File: src/rtl/adder_leds_acc.sv
// Registered W-bit adder / saturating accumulator driving an LED bank through a valid/ready handshake.
// Optional saturation blink is enabled with the ADDER_LEDS_BLINK_EN macro.
module adder_leds_acc #(
   parameter int unsigned W        = 2,
   parameter int unsigned ACC_W    = 6,
   parameter int unsigned SHOW_CYC = 4
`ifdef ADDER_LEDS_BLINK_EN
   ,
   parameter int unsigned BLINK_DIV = 8
`endif
) (
   input  logic             clk,
   input  logic             rst_n,
   input  logic             clr,
   input  logic             mode,
   input  logic             valid_in,
   output logic             ready,
   input  logic [W-1:0]     sayi1,
   input  logic [W-1:0]     sayi2,
   output logic [ACC_W-1:0] leds,
   output logic             ovf_led,
   output logic             done
);

   localparam int unsigned SUM_W = W + 1;
   localparam int unsigned EXT_W = ACC_W + 1;
   localparam int unsigned CNT_W = (SHOW_CYC > 1) ? $clog2(SHOW_CYC) : 1;

   typedef enum logic [1:0] {S_IDLE, S_ADD, S_SHOW} state_e;

   state_e             state_q, state_d;
   logic [W-1:0]       a_q, a_d, b_q, b_d;
   logic               mode_q, mode_d;
   logic [ACC_W-1:0]   acc_q, acc_d;
   logic [ACC_W-1:0]   disp_q, disp_d;
   logic               sat_q, sat_d;
   logic               upd_q, upd_d;
   logic               ovf_q, ovf_d;
   logic               done_q, done_d;
   logic               ready_q, ready_d;
   logic [CNT_W-1:0]   cnt_q, cnt_d;
   logic [SUM_W-1:0]   sum_c;
   logic [EXT_W-1:0]   acc_ext_c;

   assign sum_c     = SUM_W'(a_q) + SUM_W'(b_q);
   assign acc_ext_c = EXT_W'(acc_q) + EXT_W'(sum_c);

   // Next-state logic: the add lands in acc in ADD, then becomes visible one cycle later.
   always_comb begin
      state_d = state_q;
      a_d     = a_q;
      b_d     = b_q;
      mode_d  = mode_q;
      acc_d   = acc_q;
      disp_d  = disp_q;
      sat_d   = sat_q;
      upd_d   = 1'b0;
      ovf_d   = ovf_q;
      done_d  = 1'b0;
      cnt_d   = cnt_q;

      case (state_q)
         S_IDLE: begin
            if (valid_in) begin
               a_d     = sayi1;
               b_d     = sayi2;
               mode_d  = mode;
               state_d = S_ADD;
            end
         end
         S_ADD: begin
            if (mode_q) begin
               if (acc_ext_c[ACC_W]) begin
                  acc_d = '1;
                  sat_d = 1'b1;
               end else begin
                  acc_d = acc_ext_c[ACC_W-1:0];
                  sat_d = 1'b0;
               end
            end else begin
               acc_d = ACC_W'(sum_c);
               sat_d = 1'b0;
            end
            upd_d   = 1'b1;
            cnt_d   = '0;
            state_d = S_SHOW;
         end
         S_SHOW: begin
            if (cnt_q == CNT_W'(SHOW_CYC - 1)) begin
               state_d = S_IDLE;
            end else begin
               cnt_d = cnt_q + CNT_W'(1);
            end
         end
         default: state_d = S_IDLE;
      endcase

      if (upd_q) begin
         disp_d = acc_q;
         done_d = 1'b1;
         if (sat_q) ovf_d = 1'b1;
      end

      // Clear overrides everything, including a same-cycle handshake.
      if (clr) begin
         state_d = S_IDLE;
         acc_d   = '0;
         disp_d  = '0;
         sat_d   = 1'b0;
         upd_d   = 1'b0;
         ovf_d   = 1'b0;
         done_d  = 1'b0;
         cnt_d   = '0;
      end

      ready_d = (state_d == S_IDLE);
   end

   always_ff @(posedge clk or negedge rst_n) begin
      if (!rst_n) begin
         state_q <= S_IDLE;
         a_q     <= '0;
         b_q     <= '0;
         mode_q  <= 1'b0;
         acc_q   <= '0;
         disp_q  <= '0;
         sat_q   <= 1'b0;
         upd_q   <= 1'b0;
         ovf_q   <= 1'b0;
         done_q  <= 1'b0;
         ready_q <= 1'b1;
         cnt_q   <= '0;
      end else begin
         state_q <= state_d;
         a_q     <= a_d;
         b_q     <= b_d;
         mode_q  <= mode_d;
         acc_q   <= acc_d;
         disp_q  <= disp_d;
         sat_q   <= sat_d;
         upd_q   <= upd_d;
         ovf_q   <= ovf_d;
         done_q  <= done_d;
         ready_q <= ready_d;
         cnt_q   <= cnt_d;
      end
   end

`ifdef ADDER_LEDS_BLINK_EN
   localparam int unsigned BLK_W = (BLINK_DIV > 1) ? $clog2(BLINK_DIV) : 1;

   logic [BLK_W-1:0]  blk_cnt_q, blk_cnt_d;
   logic              phase_q, phase_d;
   logic [ACC_W-1:0]  leds_q, leds_d;

   // Free-running blink timebase; phase 0 shows all ones.
   always_comb begin
      blk_cnt_d = blk_cnt_q + BLK_W'(1);
      phase_d   = phase_q;
      if (blk_cnt_q == BLK_W'(BLINK_DIV - 1)) begin
         blk_cnt_d = '0;
         phase_d   = ~phase_q;
      end
      if (clr) begin
         blk_cnt_d = '0;
         phase_d   = 1'b0;
      end
      leds_d = ovf_d ? (phase_d ? '0 : '1) : disp_d;
   end

   always_ff @(posedge clk or negedge rst_n) begin
      if (!rst_n) begin
         blk_cnt_q <= '0;
         phase_q   <= 1'b0;
         leds_q    <= '0;
      end else begin
         blk_cnt_q <= blk_cnt_d;
         phase_q   <= phase_d;
         leds_q    <= leds_d;
      end
   end

   assign leds = leds_q;
`else
   assign leds = disp_q;
`endif

   assign ready   = ready_q;
   assign ovf_led = ovf_q;
   assign done    = done_q;

endmodule

File: config.mk
export PLATFORM = asap7
export DESIGN_NAME = adder_leds_acc
export DESIGN_NICKNAME = d
export VERILOG_FILES = /design/src/rtl/adder_leds_acc.sv
export SDC_FILE = /design/constraint.sdc
export NUM_CORES = 1
export LEC_CHECK = 0
export ABC_AREA = 0
export BUFFER_PORTS_ARGS = -buffer_cell BUFx2_ASAP7_75t_R
export CORE_AREA = 1.5 1.5 8 8.2
export CORNER = BC
export CTS_BUF_LIST = BUFx4_ASAP7_75t_R BUFx8_ASAP7_75t_R
export CTS_CLUSTER_DIAMETER = 30
export DETAILED_ROUTE_END_ITERATION = 8
export DIE_AREA = 0 0 9.5 9.7
export PLACE_DENSITY = 0.8
export RECOVER_POWER = 25
export SLEW_MARGIN = 40
export SYNTH_ARGS = -nofsm -noshare
export SYNTH_HDL_FRONTEND = slang
export SYNTH_SLANG_ARGS = --single-unit
File: constraint.sdc
# times in ps, capacitances in fF
create_clock -name clk -period 305 [get_ports clk]
set_input_delay 45.75 -clock clk [delete_from_list [all_inputs] [get_ports clk]]
set_output_delay 45.75 -clock clk [all_outputs]
set_load 3 [all_outputs]
==> reports/metrics.cfg <==
[worst_setup_path]
r2r_setup_slack_ps=23
crit_type=flip-flop to flip-flop
startpoint_type=flip-flop
crit_family=adder cells
critPathSlowestCell=FAx1
worstPathCellList=NOR2x1 > FAx1 > FAx1 > INVx1 > FAx1 > OR2x2 > AO21x1 > OA21x2
crit_required_ps=343
worst_path_most_repeated_cell=FAx1
max_stage_delay_ps=65
reg2reg_depth=8
end_kind=flip-flop
worstPathArrival_ps=320
cp_max_fo=4
timing.critical_path.buf_inv=1
rr_startpoint=a_q[0]$_DFFE_PN0P_
timing.rr.end=acc_q[2]$_DFFE_PN0P_

[timing]
fmax_mhz=3540
final-max-slew-violation-count=0
finalCriticalPeriod_ps=282
hold_ws_ps=16.0
worst_pin_slew_ps=85.2
setup_violations=0
rsz0062_at_grt=false
post-route-period-util=0.926
finalHoldViolCount=0
setup_tns_ps=0
fin_skew_ps=2.35
timing.slew.headroom=0.734

[logic_synthesis]
synth_area_leaders=DFFASRHQNx1, INVx1, NAND2x1, NOR2x1, OA211x2
ys_ff_latch=26
ys_warn_count=1
synth_cell_type_count=29
seq_area_frac_synth=0.496
synth_comb_area_leader=simple AND/OR/NAND/NOR gates
yosysTopAreaCell=DFFASRHQNx1
synth_xor_xnor_area_share=0.00808
synth_fa_ha_area_frac=0.0374
synth_cells=136
synth_compound_gate_area_share=0.185
synthArstFlopShare=1.00
synthFlopType=DFFASRHQNx1
syn_area_sq_um=19.9
yosys.area_share.simple=0.185
yosysTopAreaCellShare=0.496
syn_area_per_cell_sq_um=0.146

[global_route]
grt_start_max_net_pins=27
grt_pass1_wl_um=504
grt_remaining_overflow=0
grt_pass1_vias=1226
grt_usage=0.0416

[drt]
wire_per_inst_um=1.33
drtIter0Drc=30
ant_nets=0
vias_per_cell=5.59
vias=1252
firstDrtPassIters=2
drt-total-wl_um=299
remaining_drc_errors=0

[floorplanning]
coreArea_sq_um=42.0
die_y_um=9.70
boundaryPins=18
die_width_um=9.50
core.rowCount=24
die-area_sq_um=92.2
start_util=0.473

[clocking]
cts_root_buffer=BUFx4
cts_sinks=26
cts-resized-gates=0
insertion_delay_ps=40
holdBufCountCts=0
path_clk_slew_ps=19
clockBufferDepth=2
cts_buffers=3
postCtsSetupRepairBufs=0
htreeDepth=1
cts_tree=built

[cells_and_area]
multi_input_area_sq_um=8.25
syn_to_final_growth_pct=17.8
layout.nets=190
n_fill_cell=220
fin_area_sq_um=23.4
final_cell_mix=DFFASRHQNx1, TIEHIx1, INVx1
drive_gt1_frac=0.278
diodes=0
seq_area_sq_um=9.86

[place]
gp_congestion=0.501
dpl_cell_area_sq_um=23.1
port_buffers=17
dp_hpwl_um=241

[pwr]
p_per_area_nw_per_um2=10300
irDropWorstVdd_v=0.00248
p_leak_uw=0.0101

[flow_run]
maxCapViolCount=0

[outcome]
status=finished clean

[min_path]
hp-class=primary input to async pin

[per-stage QoR]
step | utilization | power, uW | setup slack (ps) | instances
after CTS | 0.557 | 243 | 23.0 | 224
after global routing | 0.557 | 249 | 14.0 | 224
after floorplan | - | 176 | 41.6 | 161
after global placement | 0.550 | 184 | 33.8 | 221
final | 0.557 | 241 | 22.7 | 224
after detailed placement | 0.550 | 185 | 24.4 | 221
[synthesized netlist by cell type (2+ instances only)]
master and number:
INVx1 24, OA21x2 6, BUFx3 2, AND2x2 5
FAx1 3, OR2x2 3, OAI21x1 2, OAI22x1 3
NAND2x1 11, OA211x2 8, DFFASRHQNx1 26, OR3x1 5
AO21x1 8, NOR2x1 11, OR4x1 3, OA222x2 2
AOI21x1 2
[layer usage]
layer	wire [um]	track usage
M7	0	0
M6	0	0
M5	8	0.0133
M4	33	0.0157
M3	153	0.0868
M2	104	0.0862
[cell type report]
type,count,share of cell area
clock buffers,3,0.0131
tie cells,26,0.0486
flip-flops and latches,26,0.421
well taps,48,0.0599
repair buffers,17,0.0530
inverters,26,0.0511
multi-input cells,78,0.353
[worst reg2reg max path, stage delays in order, from the launching register on]
cell and delay [ps]:
DFFASRHQNx1 51, NOR2x1 16, FAx1 65, FAx1 30, INVx1 19, FAx1 49, OR2x2 20, AO21x1 16
OA21x2 16
[sequential cells by signal, indices dropped and copies added, names as in the netlist]
name	flops
acc_q	6
leds	6
a_q	2
b_q	2
cnt_q	2
state_q	2
done	1
mode_q	1
ovf_led	1
ready	1
sat_q	1
upd_q	1
[report_power, final]
group          total (uW)  switching [uW]  internal [uW]
sequential            108            13.1           95.2
combinational        74.1            39.0           35.1
clock                59.0            35.1           23.9
[worst max path at each step]
stage | from | endpoint | slack, ps | depth (start not counted)
floorplan | a_q[0]$_DFFE_PN0P_ | acc_q[2]$_DFFE_PN0P_ | 42 | 8
global placement | a_q[0]$_DFFE_PN0P_ | acc_q[2]$_DFFE_PN0P_ | 34 | 8
detailed placement | a_q[0]$_DFFE_PN0P_ | acc_q[2]$_DFFE_PN0P_ | 24 | 8
CTS | a_q[0]$_DFFE_PN0P_ | acc_q[2]$_DFFE_PN0P_ | 23 | 8
global route | a_q[0]$_DFFE_PN0P_ | acc_q[2]$_DFFE_PN0P_ | 14 | 8
finish | a_q[0]$_DFFE_PN0P_ | acc_q[2]$_DFFE_PN0P_ | 23 | 8
[cell families after synthesis]
logic type                 after synthesis
AOI/OAI and AO/OA                       32
xor gates and xnor gates                 1
adders and majority gates                4
buffers and inverters                   31
DFF                                     26
other                                    1
and+or+nand+nor                         41
Note: power is estimated with default switching activity, not from simulation.
